[src/rtl/lcd_init_seq_param.sv]
// ST7735-class panel power-up sequencer and full-window fill engine.
// Emits {dc,byte} one at a time to a byte-level SPI writer, advancing on wr_done.
module lcd_init_seq_param #(
  parameter int unsigned CLK_HZ     = 50_000_000,
  parameter int unsigned T_RSTL_MS  = 20,
  parameter int unsigned T_RSTH_MS  = 20,
  parameter int unsigned T_SLP_MS   = 5,
  parameter int unsigned WIDTH      = 128,
  parameter int unsigned HEIGHT     = 160,
  parameter int unsigned X_OFS      = 0,
  parameter int unsigned Y_OFS      = 0,
  parameter logic [7:0]  MADCTL     = 8'hC0,
  parameter logic [15:0] FILL_COLOR = 16'h0010
) (
  input  logic        sys_clk,
  input  logic        sys_rst_n,
  input  logic        wr_done,
  input  logic        fill_req,
  input  logic [15:0] fill_color,
  output logic        lcd_rst,
  output logic [8:0]  init_data,
  output logic        en_write,
  output logic        busy,
  output logic        init_done,
  output logic        fill_done
);

  localparam int unsigned CYC_PER_MS = CLK_HZ / 1000;
  localparam int unsigned T_RSTL     = CYC_PER_MS * T_RSTL_MS;
  localparam int unsigned T_RSTH     = CYC_PER_MS * T_RSTH_MS;
  localparam int unsigned T_SLP      = CYC_PER_MS * T_SLP_MS;
  localparam int unsigned T_MAX0     = (T_RSTL > T_RSTH) ? T_RSTL : T_RSTH;
  localparam int unsigned T_MAX      = (T_MAX0 > T_SLP) ? T_MAX0 : T_SLP;
  localparam int          DLY_W      = (T_MAX < 2) ? 1 : $clog2(T_MAX);

  // A zero-length delay degenerates to a single cycle.
  localparam logic [DLY_W-1:0] RSTL_LAST = DLY_W'((T_RSTL > 0) ? T_RSTL - 1 : 0);
  localparam logic [DLY_W-1:0] RSTH_LAST = DLY_W'((T_RSTH > 0) ? T_RSTH - 1 : 0);
  localparam logic [DLY_W-1:0] SLP_LAST  = DLY_W'((T_SLP > 0) ? T_SLP - 1 : 0);

  localparam int unsigned      PIX_BYTES = WIDTH * HEIGHT * 2;
  localparam int               PIX_W     = $clog2(PIX_BYTES + 1);
  localparam logic [PIX_W-1:0] PIX_LAST  = PIX_W'(PIX_BYTES - 1);

  localparam logic [15:0] XS = 16'(X_OFS);
  localparam logic [15:0] XE = 16'(X_OFS + WIDTH - 1);
  localparam logic [15:0] YS = 16'(Y_OFS);
  localparam logic [15:0] YE = 16'(Y_OFS + HEIGHT - 1);

  localparam logic [3:0] HDR_PIX = 4'd11;  // header index meaning "streaming pixels"

  localparam int         INIT_LEN  = 77;
  localparam logic [6:0] INIT_LAST = 7'(INIT_LEN - 1);

  // Bit 8 set marks a data byte, clear marks a command byte.
  localparam logic [8:0] INIT_ROM [INIT_LEN] = '{
    9'h0B1, 9'h101, 9'h12C, 9'h12D,
    9'h0B2, 9'h101, 9'h12C, 9'h12D,
    9'h0B3, 9'h101, 9'h12C, 9'h12D, 9'h101, 9'h12C, 9'h12D,
    9'h0B4, 9'h107,
    9'h0C0, 9'h1A2, 9'h102, 9'h184,
    9'h0C1, 9'h1C5,
    9'h0C2, 9'h10A, 9'h100,
    9'h0C3, 9'h18A, 9'h12A,
    9'h0C4, 9'h18A, 9'h1EE,
    9'h0C5, 9'h10E,
    9'h036, {1'b1, MADCTL},
    9'h0E0, 9'h10F, 9'h11A, 9'h10F, 9'h118, 9'h12F, 9'h128, 9'h120, 9'h122,
            9'h11F, 9'h11B, 9'h123, 9'h137, 9'h100, 9'h107, 9'h102, 9'h110,
    9'h0E1, 9'h10F, 9'h11B, 9'h10F, 9'h117, 9'h133, 9'h12C, 9'h129, 9'h12E,
            9'h130, 9'h130, 9'h139, 9'h13F, 9'h100, 9'h107, 9'h103, 9'h110,
    9'h0F0, 9'h101,
    9'h0F6, 9'h100,
    9'h03A, 9'h105,
    9'h029
  };

  typedef enum logic [2:0] {
    ST_RST_LOW,
    ST_RST_HIGH,
    ST_SLPOUT,
    ST_SLP_WAIT,
    ST_INIT,
    ST_FILL,
    ST_IDLE
  } state_t;

  state_t           state_reg,     state_next;
  logic [DLY_W-1:0] dly_cnt_reg,   dly_cnt_next;
  logic [6:0]       init_idx_reg,  init_idx_next;
  logic [3:0]       hdr_cnt_reg,   hdr_cnt_next;
  logic [PIX_W-1:0] pix_cnt_reg,   pix_cnt_next;
  logic [15:0]      color_reg,     color_next;
  logic             pending_reg,   pending_next;
  logic             lcd_rst_reg,   lcd_rst_next;
  logic [8:0]       init_data_reg, init_data_next;
  logic             en_write_reg,  en_write_next;
  logic             init_done_reg, init_done_next;
  logic             fill_done_reg, fill_done_next;

  // Window header followed by the pixel stream, high byte of each pixel first.
  function automatic logic [8:0] fill_byte(input logic [3:0] hdr, input logic pix_lsb,
                                           input logic [15:0] color);
    logic [8:0] b;
    case (hdr)
      4'd0:    b = 9'h02A;
      4'd1:    b = {1'b1, XS[15:8]};
      4'd2:    b = {1'b1, XS[7:0]};
      4'd3:    b = {1'b1, XE[15:8]};
      4'd4:    b = {1'b1, XE[7:0]};
      4'd5:    b = 9'h02B;
      4'd6:    b = {1'b1, YS[15:8]};
      4'd7:    b = {1'b1, YS[7:0]};
      4'd8:    b = {1'b1, YE[15:8]};
      4'd9:    b = {1'b1, YE[7:0]};
      4'd10:   b = 9'h02C;
      default: b = pix_lsb ? {1'b1, color[7:0]} : {1'b1, color[15:8]};
    endcase
    return b;
  endfunction

  always_comb begin
    state_next     = state_reg;
    dly_cnt_next   = dly_cnt_reg;
    init_idx_next  = init_idx_reg;
    hdr_cnt_next   = hdr_cnt_reg;
    pix_cnt_next   = pix_cnt_reg;
    color_next     = color_reg;
    pending_next   = pending_reg;
    init_done_next = init_done_reg;
    fill_done_next = 1'b0;

    // One-deep request memory; the colour is taken later, at acceptance.
    if (fill_req && (state_reg != ST_IDLE)) begin
      pending_next = 1'b1;
    end

    case (state_reg)
      ST_RST_LOW: begin
        if (dly_cnt_reg == RSTL_LAST) begin
          state_next   = ST_RST_HIGH;
          dly_cnt_next = '0;
        end else begin
          dly_cnt_next = dly_cnt_reg + 1'b1;
        end
      end
      ST_RST_HIGH: begin
        if (dly_cnt_reg == RSTH_LAST) begin
          state_next   = ST_SLPOUT;
          dly_cnt_next = '0;
        end else begin
          dly_cnt_next = dly_cnt_reg + 1'b1;
        end
      end
      ST_SLPOUT: begin
        if (wr_done) begin
          state_next   = ST_SLP_WAIT;
          dly_cnt_next = '0;
        end
      end
      ST_SLP_WAIT: begin
        if (dly_cnt_reg == SLP_LAST) begin
          state_next    = ST_INIT;
          dly_cnt_next  = '0;
          init_idx_next = '0;
        end else begin
          dly_cnt_next = dly_cnt_reg + 1'b1;
        end
      end
      ST_INIT: begin
        if (wr_done) begin
          if (init_idx_reg == INIT_LAST) begin
            state_next   = ST_FILL;
            hdr_cnt_next = '0;
            pix_cnt_next = '0;
            color_next   = FILL_COLOR;
          end else begin
            init_idx_next = init_idx_reg + 7'd1;
          end
        end
      end
      ST_FILL: begin
        if (wr_done) begin
          if (hdr_cnt_reg != HDR_PIX) begin
            hdr_cnt_next = hdr_cnt_reg + 4'd1;
          end else if (pix_cnt_reg == PIX_LAST) begin
            state_next     = ST_IDLE;
            fill_done_next = 1'b1;
            init_done_next = 1'b1;
          end else begin
            pix_cnt_next = pix_cnt_reg + 1'b1;
          end
        end
      end
      ST_IDLE: begin
        if (fill_req || pending_reg) begin
          state_next   = ST_FILL;
          hdr_cnt_next = '0;
          pix_cnt_next = '0;
          color_next   = fill_color;
          pending_next = 1'b0;
        end
      end
      default: state_next = ST_RST_LOW;
    endcase

    // Outputs are registered from the next-state view so byte and strobe stay aligned.
    lcd_rst_next  = lcd_rst_reg | (state_next == ST_RST_HIGH);
    en_write_next = (state_next == ST_SLPOUT) || (state_next == ST_INIT) ||
                    (state_next == ST_FILL);
    case (state_next)
      ST_SLPOUT: init_data_next = 9'h011;
      ST_INIT:   init_data_next = INIT_ROM[init_idx_next];
      ST_FILL:   init_data_next = fill_byte(hdr_cnt_next, pix_cnt_next[0], color_next);
      default:   init_data_next = 9'h100;
    endcase
  end

  always_ff @(posedge sys_clk or negedge sys_rst_n) begin
    if (!sys_rst_n) begin
      state_reg     <= ST_RST_LOW;
      dly_cnt_reg   <= '0;
      init_idx_reg  <= '0;
      hdr_cnt_reg   <= '0;
      pix_cnt_reg   <= '0;
      color_reg     <= '0;
      pending_reg   <= 1'b0;
      lcd_rst_reg   <= 1'b0;
      init_data_reg <= 9'h100;
      en_write_reg  <= 1'b0;
      init_done_reg <= 1'b0;
      fill_done_reg <= 1'b0;
    end else begin
      state_reg     <= state_next;
      dly_cnt_reg   <= dly_cnt_next;
      init_idx_reg  <= init_idx_next;
      hdr_cnt_reg   <= hdr_cnt_next;
      pix_cnt_reg   <= pix_cnt_next;
      color_reg     <= color_next;
      pending_reg   <= pending_next;
      lcd_rst_reg   <= lcd_rst_next;
      init_data_reg <= init_data_next;
      en_write_reg  <= en_write_next;
      init_done_reg <= init_done_next;
      fill_done_reg <= fill_done_next;
    end
  end

  assign lcd_rst   = lcd_rst_reg;
  assign init_data = init_data_reg;
  assign en_write  = en_write_reg;
  assign busy      = (state_reg != ST_IDLE);
  assign init_done = init_done_reg;
  assign fill_done = fill_done_reg;

endmodule
[config.mk]
export PLATFORM = asap7
export DESIGN_NAME = lcd_init_seq_param
export DESIGN_NICKNAME = d
export VERILOG_FILES = /design/src/rtl/lcd_init_seq_param.sv
export SDC_FILE = /design/constraint.sdc
export NUM_CORES = 1
export LEC_CHECK = 0
export BUFFER_PORTS_ARGS = -buffer_cell BUFx2_ASAP7_75t_R
export CORE_MARGIN = 1.5
export CORE_UTILIZATION = 32
export CORNER = TC
export DETAILED_ROUTE_END_ITERATION = 6
export GPL_TIMING_DRIVEN = 0
export PLACE_DENSITY = 0.48
export SYNTH_ARGS = -nofsm -noshare
export SYNTH_HDL_FRONTEND = slang
export SYNTH_SLANG_ARGS = --single-unit
[constraint.sdc]
# times in ps, capacitances in fF
create_clock -name sys_clk -period 540 [get_ports sys_clk]
set_input_delay 135 -clock sys_clk [delete_from_list [all_inputs] [get_ports sys_clk]]
set_output_delay 135 -clock sys_clk [all_outputs]
set_load 1 [all_outputs]
# Yosys cells after proc, flatten, opt, wreduce, memory -nomap -nowiden
# Memories as Yosys holds them, arrays and structs flattened.
# Cells that the tools add are included.
dict set report totals {
  reg_bits 80
  mem_bits_ro 1152
  input_bits 20
  out_inout_bits 14
  wordCells 116
  mem_count 1
}
dict set report op_classes {
  n_addsub 4
  n_lt_le_gt_ge 1
  n_eq_ne 33
  n_mux 48
  bitwise 3
  n_reduce_logical 13
}
# memory words word_bits read_ports rd_ports_with_merged_regs wr line
set memory_table {}
lappend memory_table {{(no name shown)} 128 9 1 0 0 213} ;# ST_INIT: init_data_next = INIT_ROM[init_idx_next];
# op n
set ops {}
lappend ops {{$mux W16} 9}
lappend ops {{$mux W20} 3}
lappend ops {{$pmux W20 S3} 1}
lappend ops {{$pmux W9 S6} 1}
lappend ops {{$pmux W16 S3} 1}
lappend ops {{$pmux W16 S2} 1}
lappend ops {{$mux W3} 10}
lappend ops {{$pmux W9 S3} 1}
lappend ops {{$mux W7} 3}
lappend ops {{$pmux W3 S7} 1}
lappend ops {{$add A20 B1 Y20 const B} 1}
lappend ops {{$eq A20 B18 Y1 const B} 1}
lappend ops {{$eq A20 B20 Y1 const B} 1}
lappend ops {{$mux W4} 5}
lappend ops {{$mux W9} 2}
lappend ops {{$add A16 B1 Y16 const B} 1}
lappend ops {{$eq A16 B16 Y1 const B} 1}
lappend ops {{$eq A4 B3 Y1 const B} 4}
lappend ops {{$eq A3 B3 Y1 const B} 5}
lappend ops {{$ne A2 B2 Y1 const B} 7}
lappend ops {{$pmux W7 S2} 1}
lappend ops {{$eq A4 B4 Y1 const B} 3}
lappend ops {{$pmux W4 S3} 1}
lappend ops {{$eq A3 B2 Y1 const B} 3}
lappend ops {{24 further kinds} 35}

# Longest topological paths before layout
# Gate-level depths: netlist (run 1).
dict set report depth {
  word_depth 9
  depth_mapped 15
  mapped_depth_nobuf 11
}

# Least setup slack after synthesis (run 1)
# OpenSTA, ideal clock, no wires.
dict set report synth_timing {
  path_kind {input to register}
  startpoint {in wr_done}
  endpoint {reg dly_cnt_reg[19]}
  setup_time_ps 18.8
  t_arrival_ps 469.4
  setup_slack_ps 51.9
  stages 10
  n_path_buf 0
  path_cell_list {INVx1 > AND3x1 > OR4x1 > OR5x1 > OR3x1 > OR3x1 > OR3x1 > OR2x2 > XNOR2x2 > AND2x2}
}
dict set report synth_between {
  elab_chain_cells 2
}
# element line
set synth_lines {}
lappend synth_lines {{from (decl)} 17} ;# input logic wr_done,
lappend synth_lines {{$ne A2 B2 Y1 (no source line)} n/a}
lappend synth_lines {{$reduce_and A2 Y1 (no source line)} n/a}
lappend synth_lines {{to (signal assigned)} 235} ;# dly_cnt_reg <= dly_cnt_next;
lappend synth_lines {{to (decl)} 89} ;# logic [DLY_W-1:0] dly_cnt_reg, dly_cnt_next;
# No other way between the ends.
# A chain may end at the register's enable or synchronous reset.

# Final worst setup path (run 1)
dict set report layout_timing {
  startpoint {reg state_reg[2]}
  endpoint {reg init_data_reg[0], in the netlist init_data[0]}
}
dict set report layout_between {
  elab_cells_between_ends 44
}
# element line
set layout_lines {}
lappend layout_lines {{from (decl)} 88} ;# state_t state_reg, state_next;
lappend layout_lines {{from (signal assigned)} 234} ;# state_reg <= state_next;
lappend layout_lines {{$eq A3 B3 Y1} 138} ;# case (state_reg)
lappend layout_lines {{$pmux W4 S3 (*)} 138}
lappend layout_lines {{named net hdr_cnt_next[0]} 91} ;# logic [3:0] hdr_cnt_reg, hdr_cnt_next;
lappend layout_lines {{$eq A4 B4 Y1, or another cell as far along} 105} ;# case (hdr)
lappend layout_lines {{$reduce_or A6 Y1 (no source line)} n/a}
lappend layout_lines {{$pmux W9 S6 (*)} 105}
lappend layout_lines {{$pmux W9 S3 (*)} 211} ;# case (state_next)
lappend layout_lines {{named net init_data_next[0]} 96} ;# logic [8:0] init_data_reg, init_data_next;
lappend layout_lines {{to (signal assigned)} 242} ;# init_data_reg <= init_data_next;
lappend layout_lines {{to (decl)} 96}
# Mark *: on every way through the listed nets, which the timed path passes. The rest lies on a longest branch. The select of a mux whose other input is x is not followed.

==> key figures, run 1 <==
Floorplan
  • Boundary Pins: 34
  • Core Area: between 200 and 250 um^2
  • Core Rows: a little under 60
  • Die area: ~360 um^2
  • Chip width: between 15 and 20 um
  • Die Y: roughly 19 um
  • Starting density of the core: around 33%

Synth
  • Seq cells post-synth: 80
  • Synth top area share: between 30 and 40%
  • Yosys top cell by area: DFFASRHQNx1
  • Main synth FF type: DFFASRHQNx1
  • Sequential area share after synthesis: approximately 37%
  • YS warnings: 1
  • Avg Synthesized Cell Area: between 0.1 and 0.15 um^2
  • Asr flop ratio synth: 100.0%
  • Leading cell type by number of instances after synthesis: DFFASRHQNx1
  • Synth top area cells: DFFASRHQNx1, AO21x1, AND3x1, OR3x1, NAND2x1
  • Synth Instances: 630
  • Most frequent cells after synthesis: DFFASRHQNx1, INVx1, AO21x1
  • Synthesized area: between 80 and 90 um^2
  • Yosys cell types: 43

Layout
  • Share of post-route cells with drive strength above 1: 28.42%
  • Area Overhead vs Synth: 14.38%
  • # diodes: 0
  • Final nets: around 780
  • Finished Core Util: a little under two fifths
  • Largest register FFs: 20

Global route
  • Grt ovf: 0
  • Largest net degree at the start of global routing: 33
  • Total track usage: under 10%
  • Vias in the first global route: 5896
  • First-pass GRT wire length: slightly above 3 mm

Route
  • Routed vias/inst: a little over 7
  • Remaining antenna violation count after routing: 0
  • Vias after detailed routing: approximately 6300
  • Total Wirelength: approximately 1.9 mm
  • Drt first-iter violations: 210
  • Number of detailed-route iterations in the first pass: 3
  • Residual DRC: 0
  • Per-cell routed wire length: around 2.2 um

Worst setup path
  • CP Capture Type: flop
  • R2R cell count: 12
  • Setup crit start: state_reg[2]$_DFF_PN0_
  • Setup slack, reg-to-reg: between 30 and 40 ps
  • WP data required: between 500 and 600 ps
  • Reg2reg end: init_data[0]$_DFF_PN0_
  • Crit Path Category: reg2reg
  • Startpoint Class: flop
  • CP max FO: 10
  • CP Data Arrival Time: between 500 and 600 ps
  • R2R Path Start: state_reg[2]$_DFF_PN0_

STA
  • Max_slew headroom: between 70% and 80%
  • Worst-Margin Slew: 73.20 ps
  • Max-slew violations: 0
  • Setup WS post-layout: between 30 and 40 ps
  • Fin crit share: between 90% and 100%
  • Setup violations, final: 0
  • Fmax: slightly below 2 GHz
  • RSZ-0062 raised after global routing: no
  • Fin Setup TNS: 0 ps
  • Min Tclk post-route: between 500 and 600 ps
  • Worst Skew: approximately 6.2 ps
  • Final Hold Vio Count: 0

Clock tree
  • Skew-Pair Late Insertion Delay: roughly 66 ps
  • CTS tree: built
  • Setup bufs post-CTS: 0
  • Root buffer cell: BUFx4
  • Worst-path clk slew: about 28 ps
  • CTS buffer count: 9
  • CTS Buffer Depth: 2
  • H-tree depth: 3
  • CTS Hold Bufs: 0
  • PostCTS Resize Cnt: 0
  • Total clock sinks: 80

Power
  • PwrDens: around 2600 nW/um^2
  • Maximum VDD drop: roughly 1.2 mV
  • Power share of the sequential group: a little under half
  • Sw frac: 32.28%
  • Final Power: approximately 0.25 mW
  • Comb power frac: under 10%
  • Net switching power of the design: roughly 0.08 mW
  • Leakage power: 82.65 nW
  • Int Power: 0.1666 mW
  • Clk network pwr share: 44.9%

Min path
  • HP Start: lcd_rst$_DFF_PN0_
  • WHS Endpoint: lcd_rst$_DFF_PN0_
  • Hold path cells: 1
  • Worst Hold Class: reg2reg

Flow run
  • Max-Cap Viols: 0

Placement
  • Pre-CTS setup slack: -8.482 ps
  • Routability congestion estimate: 0.5576
  • PortBufs: 33
  • DP Wirelength: between 1 and 1.5 mm

Outcome
  • Status: finished, final reports clean
==> stage by stage <==
stage / instance area [um^2] / hold WS, ps / cells
floorplan: 85.15 / 53.77 / 709
global placement: 90.94 / 56.00 / 858
detailed placement: 91.59 / 55.87 / 860
CTS: 93.44 / 55.29 / 876
global route: 93.44 / 56.24 / 876
finish: 93.44 / 55.38 / 876
==> layout make-up <==
type | instances | area [um^2]
plain buffers | 40 | 3.514
clock buffers | 11 | 1.166
clock inverters | 5 | 0.6853
fillers | 1257 | 156.0
inverters | 77 | 3.485
multi-input cells | 432 | 44.32
flip-flops and latches | 80 | 30.33
well taps | 116 | 3.383
tie cells | 80 | 3.499
repair buffers | 35 | 3.062
==> worst max-delay path by stage <==
stage,slack (ps),endpoint
finish,37,init_data[0]$_DFF_PN0_
global placement,-9,dly_cnt_reg[19]$_DFFE_PN0P_
global route,15,init_data[1]$_DFF_PN0_
CTS,39,init_data[0]$_DFF_PN0_
floorplan,52,dly_cnt_reg[19]$_DFFE_PN0P_
detailed placement,-8,dly_cnt_reg[19]$_DFFE_PN0P_
==> kinds of logic (layout without fill, tap and decap cells) <==
family / Yosys count / after routing / share of synthesized area, %
flops: 80 / 80 / 37.12
fa+ha+maj: 2 / 2 / 0.3213
simple gates: 249 / 249 / 28.11
buf+inv: 117 / 168 / 8.567
compound gates: 162 / 162 / 22.08
other cells: 1 / 80 / 0.05354
xor+xnor: 19 / 19 / 3.748
==> critical path, stage by stage (launching register included) <==
cell and delay (ps):
DFFASRHQNx1 82, INVx1 47, AND3x1 35, BUFx2 37, OA21x2 35, NOR2x1 28
AO22x1 35, BUFx2 33, INVx1 36, AND3x1 36, AO21x1 17, AO32x1 27
AO221x1 30
==> power by group through the flow <==
stage,sequential [mW],combinational [mW],clock (mW)
5_1_grt,0.117,0.0199,0.120
3_5_place_dp,0.121,0.0185,0
4_1_cts,0.117,0.0186,0.114
6_report,0.117,0.0186,0.111
2_1_floorplan,0.121,0.0102,0
3_3_place_gp,0.121,0.0168,0
==> metal layers <==
metal | global-route usage (%) | vias up | wire length (um)
M7 | 0 | - | 0
M6 | 0 | 0 | 0
M5 | 1.345 | 2 | 33
M4 | 1.264 | 33 | 129
M3 | 12.86 | 298 | 942
M2 | 15.55 | 3576 | 806
M1 | - | 2382 | -
==> cells in the final DEF, fill, tap and decap left out, types with 14 or more instances in the layout <==
cell / count
BUFx2: 62
OAI21x1: 15
AO221x1: 14
AO22x1: 16
DFFASRHQNx1: 80
AND3x1: 52
NAND2x1: 43
AO21x1: 53
OR4x1: 19
TIEHIx1: 80
OA21x2: 29
AND2x2: 32
OR2x2: 21
INVx1: 73
OR3x1: 46
No activity file was read; power rests on OpenSTA's default activity.
==> run 2, diff against run 1 <==
ABC_AREA = 1   (was not set)
==> run 2 against run 1 <==
Wire length is essentially flat; global-route usage shrank 0.33 points; cell count grew 15%; clock skew shrank 0.17 ps; non-clock buffer count shrank 15; register-to-register slack gained 64 ps; via count grew 2.1%; largest power group unchanged.
==> key figures, run 2 <==
Power
  • PwrDens: 2502 nW/um^2 (-5.0%)
  • Leakage power: 91.52 nW (+11%)
  • Maximum VDD drop: 0.9926 mV (-17%)

Min path
  • Worst Hold Class: reg2reg
  • HP Start: color_reg[2]$_DFF_PN0_

Worst setup path
  • CP Capture Type: flop
  • CP Data Arrival Time: 489 ps (-61 ps)
  • CP max FO: 10 (unchanged)
  • WP data required: 590 ps (+2 ps)
  • Setup crit start: dly_cnt_reg[0]$_DFFE_PN0P_
  • Crit Path Category: reg2reg
  • Startpoint Class: flop
  • R2R Path Start: dly_cnt_reg[0]$_DFFE_PN0P_

Synth
  • Most frequent cells after synthesis: INVx1, DFFASRHQNx1, NOR2x1
  • Sequential area share after synthesis: 33.13% (-4.0 points)
  • Yosys top cell by area: DFFASRHQNx1
  • YS warnings: 1 (unchanged)
  • Main synth FF type: DFFASRHQNx1
  • Asr flop ratio synth: 100.0% (unchanged)
  • Leading cell type by number of instances after synthesis: INVx1
  • Synth Instances: 753 (+20%)
  • Synthesized area: 91.55 um^2 (+12%)
  • Seq cells post-synth: 80 (unchanged)
  • Synth top area cells: DFFASRHQNx1, NOR2x1, NAND2x1, AOI21x1, OAI21x1
  • Avg Synthesized Cell Area: 0.1216 um^2 (-6.2%)
  • Synth top area share: 33.13% (-4.0 points)
  • Yosys cell types: 37 (-14%)

Route
  • M2 Routed Length: 848 um (+5.2%)
  • Residual DRC: 0 (unchanged)
  • Total Wirelength: 1.911 mm (about the same)
  • Wire length on M4: 74 um (-43%)
  • Routed vias/inst: 6.375 (-11%)
  • Number of detailed-route iterations in the first pass: 3 (unchanged)
  • Per-cell routed wire length: 1.898 um (-13%)
  • M3 WL: 939 um (-0.32%)
  • Remaining antenna violation count after routing: 0 (unchanged)
  • Drt first-iter violations: 99 (-53%)
  • Vias after detailed routing: 6420 (+2.1%)

STA
  • RSZ-0062 raised after global routing: no
  • Fin Setup TNS: 0 ps (unchanged)
  • Final Hold Vio Count: 0 (unchanged)
  • Worst Skew: 6.057 ps (-0.1651 ps)
  • Worst-Margin Slew: 87.34 ps (+14.15 ps)
  • Max-slew violations: 0 (unchanged)
  • Setup WS post-layout: 100.9 ps (+63.53 ps)
  • Setup violations, final: 0 (unchanged)
  • Fmax: 2.278 GHz (+14%)
  • Max_slew headroom: 72.71% (-4.4 points)
  • Min Tclk post-route: 439.1 ps (-63.53 ps)
  • Fin crit share: 81.31% (-12 points)

Floorplan
  • Core Area: 282.9 um^2 (+13%)
  • Die area: 396.6 um^2 (+10%)
  • Core Rows: 62 (+6.9%)
  • Die Y: 19.91 um (+4.9%)
  • Starting density of the core: 32.36% (-0.39 points)
  • Chip width: 19.91 um (+4.9%)
  • Boundary Pins: 34 (unchanged)

Clock tree
  • PostCTS Resize Cnt: 0 (unchanged)
  • CTS tree: built
  • Total clock sinks: 80 (unchanged)
  • Root buffer cell: BUFx4
  • Skew-Pair Late Insertion Delay: 67 ps (about the same)
  • Setup bufs post-CTS: 0 (unchanged)
  • CTS Hold Bufs: 0 (unchanged)
  • CTS Buffer Depth: 2 (unchanged)
  • Worst-path clk slew: 29 ps (about the same)
  • H-tree depth: 3 (unchanged)
  • CTS buffer count: 9 (unchanged)

Layout
  • Largest register FFs: 20 (unchanged)
  • Share of post-route cells with drive strength above 1: 21.74% (-6.7 points)
  • # diodes: 0 (unchanged)
  • Commonest non-fill, non-tap cell in the layout: INVx1
  • Finished Core Util: 36.53% (-0.93 points)
  • Commonest non-fill, non-tap cells in the layout: INVx1, DFFASRHQNx1, TIEHIx1, NOR2x1, NAND2x1
  • Area Overhead vs Synth: 12.90%
  • Final nets: 898 (+16%)

Global route
  • First-pass GRT wire length: 3.036 mm (unchanged)
  • Total track usage: 6.055% (-0.33 points)
  • Largest net degree at the start of global routing: 38 (+15%)
  • Grt ovf: 0 (unchanged)
  • Vias in the first global route: 5954 (+0.98%)

Placement
  • Routability congestion estimate: 0.5424 (-2.7%)
  • Pre-CTS setup slack: 28.53 ps (+37.01 ps)
  • DP Wirelength: 1.541 mm (+8.2%)
  • PortBufs: 33 (unchanged)

Flow run
  • Max-Cap Viols: 0 (unchanged)

Outcome
  • Status: finished, final reports clean
[run 2: worst paths after layout]
kind | endpoint | slack (ps) | cells past startpoint
max | init_data[7]$_DFF_PN0_ | 101 | 15
min | color_reg[2]$_DFF_PN0_ | 62 | 2
max reg2reg | init_data[7]$_DFF_PN0_ | 101 | 15
min reg2reg | color_reg[2]$_DFF_PN0_ | 62 | 2
max in group asynchronous | init_data[8]$_DFF_PN1_ | 374 | 3
min in group asynchronous | dly_cnt_reg[2]$_DFFE_PN0P_ | 63 | 1
[run 2: cell type report]
cell class / count / area [um^2]
Clock buffer: 11 / 1.196
Sequential cell: 80 / 30.33
Clock inverter: 5 / 0.4811
Tie cell: 80 / 3.499
Fill cell: 1526 / 179.6
Tap cell: 124 / 3.616
Multi-Input combinational cell: 504 / 52.04
Buffer: 25 / 2.537
Inverter: 143 / 6.605
Timing Repair Buffer: 35 / 3.062
[run 2: per-layer routing]
| metal | global-route usage (%) | vias up | share of wire, % |
|---|---|---|---|
| M7 | 0 | - | 0 |
| M4 | 1.101 | 47 | 3.9 |
| M5 | 1.652 | 0 | 2.5 |
| M3 | 12.22 | 171 | 49 |
| M1 | - | 2585 | - |
| M6 | 0 | 0 | 0 |
| M2 | 14.45 | 3617 | 44 |
[run 2: cells by family (layout without fill, tap and decap cells)]
group / count (synthesis) / count (layout) / synth area share, %
flops: 80 / 80 / 33.13
buf+inv: 168 / 219 / 9.986
simple gates: 308 / 308 / 32.89
xor+xnor: 5 / 5 / 0.8759
compound gates: 191 / 191 / 23.08
other cells: 1 / 80 / 0.04778
[run 2: power by group]
group	total (mW)	internal (mW)	leakage, nW	switching, mW
Clock	0.113	0.0449	2.04	0.0680
Sequential	0.124	0.123	13.5	0.00159
Combinational	0.0215	0.00808	76.0	0.0133
Total	0.259	0.176	91.5	0.0830
[run 2: per-stage QoR]
stage | cell area, um^2 | hold WS, ps | instances | total power [mW]
final | 103.4 | 62.39 | 1007 | 0.2586
after floorplan | 95.00 | 62.98 | 832 | 0.1412
after detailed placement | 101.7 | 64.44 | 991 | 0.1499
after global placement | 101.0 | 64.57 | 989 | 0.1485
after global routing | 103.4 | 58.71 | 1007 | 0.2689
after CTS | 103.4 | 61.02 | 1007 | 0.2618
[run 2: worst max-delay path, stage by stage (launching register included)]
cell and delay (ps):
DFFASRHQNx1 76, NOR2x1 26, NAND2x2 26, NOR2x2 19
NAND2x2 15, OAI21x1 18, NAND2x2 27, AOI21x1 37
BUFx3 45, AOI21x1 27, OAI21x1 18, AOI21x1 21
NOR2x1 19, AOI21x1 14, OAI21x1 16, NAND2x2 13
==> run 3, diff against run 2 <==
PLACE_DENSITY = 0.5   (was 0.48)
clock period = 370 ps   (was 540 ps; I/O delays follow)
==> run 3 against run 2 <==
The run now ends with setup timing unresolved; power is 45% higher; critical path type unchanged; setup slack worse by 130 ps; maximum frequency is 9.9% higher; clock skew is 1.5 ps lower.
==> key figures, run 3 (synthesized netlist as in run 2, its figures left out) <==
Outcome
  • Status: finished, violations left
  • Failing checks: setup timing

Worst setup path
  • Dominant delay contributor by cell family on the critical path: simple AND/OR/NAND/NOR gates
  • CP max stage delay: 81 ps (+5 ps)
  • Setup slack, reg-to-reg: -30 ps (-130 ps)
  • Max stage delay cell, worst path: DFFASRHQNx1
  • WP data required: 420 ps (-170 ps)
  • Crit Path Category: reg2reg
  • Startpoint Class: flop
  • R2R cell count: 15 (unchanged)
  • Cell Chain, Critical Path: INVx3 -> AND3x4 -> INVx2 -> AOI21x1 -> NOR2x2 -> OAI21x1 -> BUFx6f -> NAND2x2 -> NOR2x2 -> BUFx6f -> NOR2x1 -> OA21x2 -> NOR2x1 -> OAI21x1 -> NAND2x1
  • Reg2reg end: init_data[3]$_DFF_PN0_
  • CP Capture Type: flop
  • CP Data Arrival Time: 450 ps (-39 ps)
  • R2R Path Start: state_reg[0]$_DFF_PN0_
  • Worst Path Buf+Inv: 4 (+3)
  • CP max FO: 6 (-4)

Power
  • Comb power frac: 8.5% (+0.2 points)
  • Power share of the sequential group: 48.2% (+0.2 points)
  • Int Power: 0.2563 mW (+46%)
  • Sw frac: 31.86% (-0.22 points)
  • Net switching power of the design: 0.1199 mW (+44%)
  • Final Power: 0.3763 mW (+45%)
  • Leakage power: 117.0 nW (+28%)
  • Clk network pwr share: 43.3% (-0.4 points)
  • Maximum VDD drop: 1.206 mV (+22%)
  • PwrDens: 3295 nW/um^2 (+32%)

Global route
  • Grt ovf: 0 (unchanged)
  • Largest net degree at the start of global routing: 36 (-5.3%)
  • Total track usage: 6.399% (+0.34 points)
  • Vias in the first global route: 6270 (+5.3%)
  • First-pass GRT wire length: 3.185 mm (+4.9%)

STA
  • Fmax: 2.503 GHz (+9.9%)
  • Max-slew violations: 0 (unchanged)
  • RSZ-0062 raised after global routing: yes
  • Setup violations, final: 13 (+13)
  • Fin Setup TNS: -248.5 ps (-248.5 ps)
  • Max_slew headroom: 74.63% (+1.9 points)
  • Worst-Margin Slew: 81.17 ps (-6.173 ps)
  • Final Hold Vio Count: 0 (unchanged)
  • Fin crit share: 108.0% (+27 points)
  • Setup WS post-layout: -29.51 ps (-130.4 ps)
  • Worst Skew: 4.552 ps (-1.506 ps)
  • Min Tclk post-route: 399.5 ps (-39.57 ps)

Route
  • Wire length on M4: 82 um (+11%)
  • Vias after detailed routing: 6904 (+7.5%)
  • Drt first-iter violations: 110 (+11%)
  • Residual DRC: 0 (unchanged)
  • Remaining antenna violation count after routing: 0 (unchanged)
  • Routed vias/inst: 6.334 (-0.65%)
  • Per-cell routed wire length: 1.875 um (-1.2%)
  • M2 Routed Length: 900 um (+6.1%)
  • Total Wirelength: 2.044 mm (+7.0%)
  • Number of detailed-route iterations in the first pass: 3 (unchanged)
  • M3 WL: 1.008 mm (+7.3%)

Clock tree
  • H-tree depth: 3 (unchanged)
  • CTS tree: built
  • CTS Hold Bufs: 0 (unchanged)
  • Total clock sinks: 80 (unchanged)
  • Root buffer cell: BUFx4
  • Worst-path clk slew: 26 ps (-3 ps)
  • Skew-Pair Late Insertion Delay: 66 ps (about the same)
  • CTS Buffer Depth: 2 (unchanged)
  • CTS buffer count: 9 (unchanged)

Layout
  • Largest register FFs: 20 (unchanged)
  • Final nets: 981 (+9.2%)
  • Fillers: 1542 (+1.0%)
  • # diodes: 0 (unchanged)
  • Commonest non-fill, non-tap cells in the layout: INVx1, DFFASRHQNx1, TIEHIx1, BUFx3, NAND2x1
  • Commonest non-fill, non-tap cell in the layout: INVx1
  • Area Overhead vs Synth: 24.75%
  • Finished Core Util: 40.36% (+3.8 points)
  • Share of post-route cells with drive strength above 1: 31.78% (+10 points)

Flow run
  • Max-Cap Viols: 0 (unchanged)

Floorplan
  • Boundary Pins: 34 (unchanged)
  • Core Rows: 62 (unchanged)
  • Core Area: 282.9 um^2 (unchanged)
  • Chip width: 19.91 um (unchanged)
  • Die Y: 19.91 um (unchanged)
  • Die area: 396.6 um^2 (unchanged)
  • Starting density of the core: 32.36% (unchanged)

Placement
  • DP Wirelength: 1.524 mm (-1.1%)
  • PortBufs: 33 (unchanged)
  • Routability congestion estimate: 0.5507 (+1.5%)

Min path
  • Worst Hold Class: in2async
## run 3: how the worst max path moves through the flow
stage | start | endpoint | slack, ps | depth (start not counted)
after global routing | state_reg[0]$_DFF_PN0_ | init_data[7]$_DFF_PN0_ | -47 | 15
after CTS | state_reg[1]$_DFF_PN0_ | init_data[8]$_DFF_PN1_ | -31 | 14
after floorplan | wr_done | pix_cnt_reg[8]$_DFFE_PN0P_ | -29 | 13
final | state_reg[0]$_DFF_PN0_ | init_data[3]$_DFF_PN0_ | -30 | 15
after detailed placement | wr_done | init_data[7]$_DFF_PN0_ | -94 | 17
after global placement | wr_done | init_data[7]$_DFF_PN0_ | -96 | 17
## run 3: layer usage
metal  share of wire (%)  GRT usage [%]
M4                   4.0          1.121
M3                    49          12.63
M7                     0              0
M2                    44          15.55
M6                     0              0
M5                   2.5          1.848
## run 3: layout make-up
class	instances	area [um^2]	share of cell area, %
clock buffers	11	1.196	1.047
repair buffers	120	11.42	9.996
inverters	143	6.809	5.962
tie cells	80	3.499	3.064
multi-input cells	504	53.67	46.99
well taps	124	3.616	3.166
plain buffers	23	3.003	2.630
flip-flops and latches	80	30.33	26.55
clock inverters	5	0.6707	0.5873
## run 3: timing repair
action	CTS	global route
setup buffers	67	16
pin swaps	49	31
gates resized for setup	25	15
endpoints found under the setup margin	30	28
cloned	2	1
## run 3: through the flow
step | instances | setup WS [ps] | hold slack, ps | cell area [um^2]
after floorplan | 832 | -29.46 | 62.98 | 95.76
after global placement | 989 | -95.76 | 64.66 | 101.8
after detailed placement | 991 | -93.77 | 65.06 | 102.4
after CTS | 1075 | -30.53 | 22.95 | 112.0
after global routing | 1090 | -46.90 | 19.05 | 114.2
final | 1090 | -29.51 | 24.11 | 114.2
## run 3: power by group through the flow
stage | clock, mW | combinational [mW] | sequential [mW]
2_1_floorplan | 0 | 0.0196 | 0.187
3_3_place_gp | 0 | 0.0296 | 0.187
6_report | 0.163 | 0.0320 | 0.181
3_5_place_dp | 0 | 0.0319 | 0.187
5_1_grt | 0.177 | 0.0344 | 0.181
4_1_cts | 0.168 | 0.0321 | 0.181
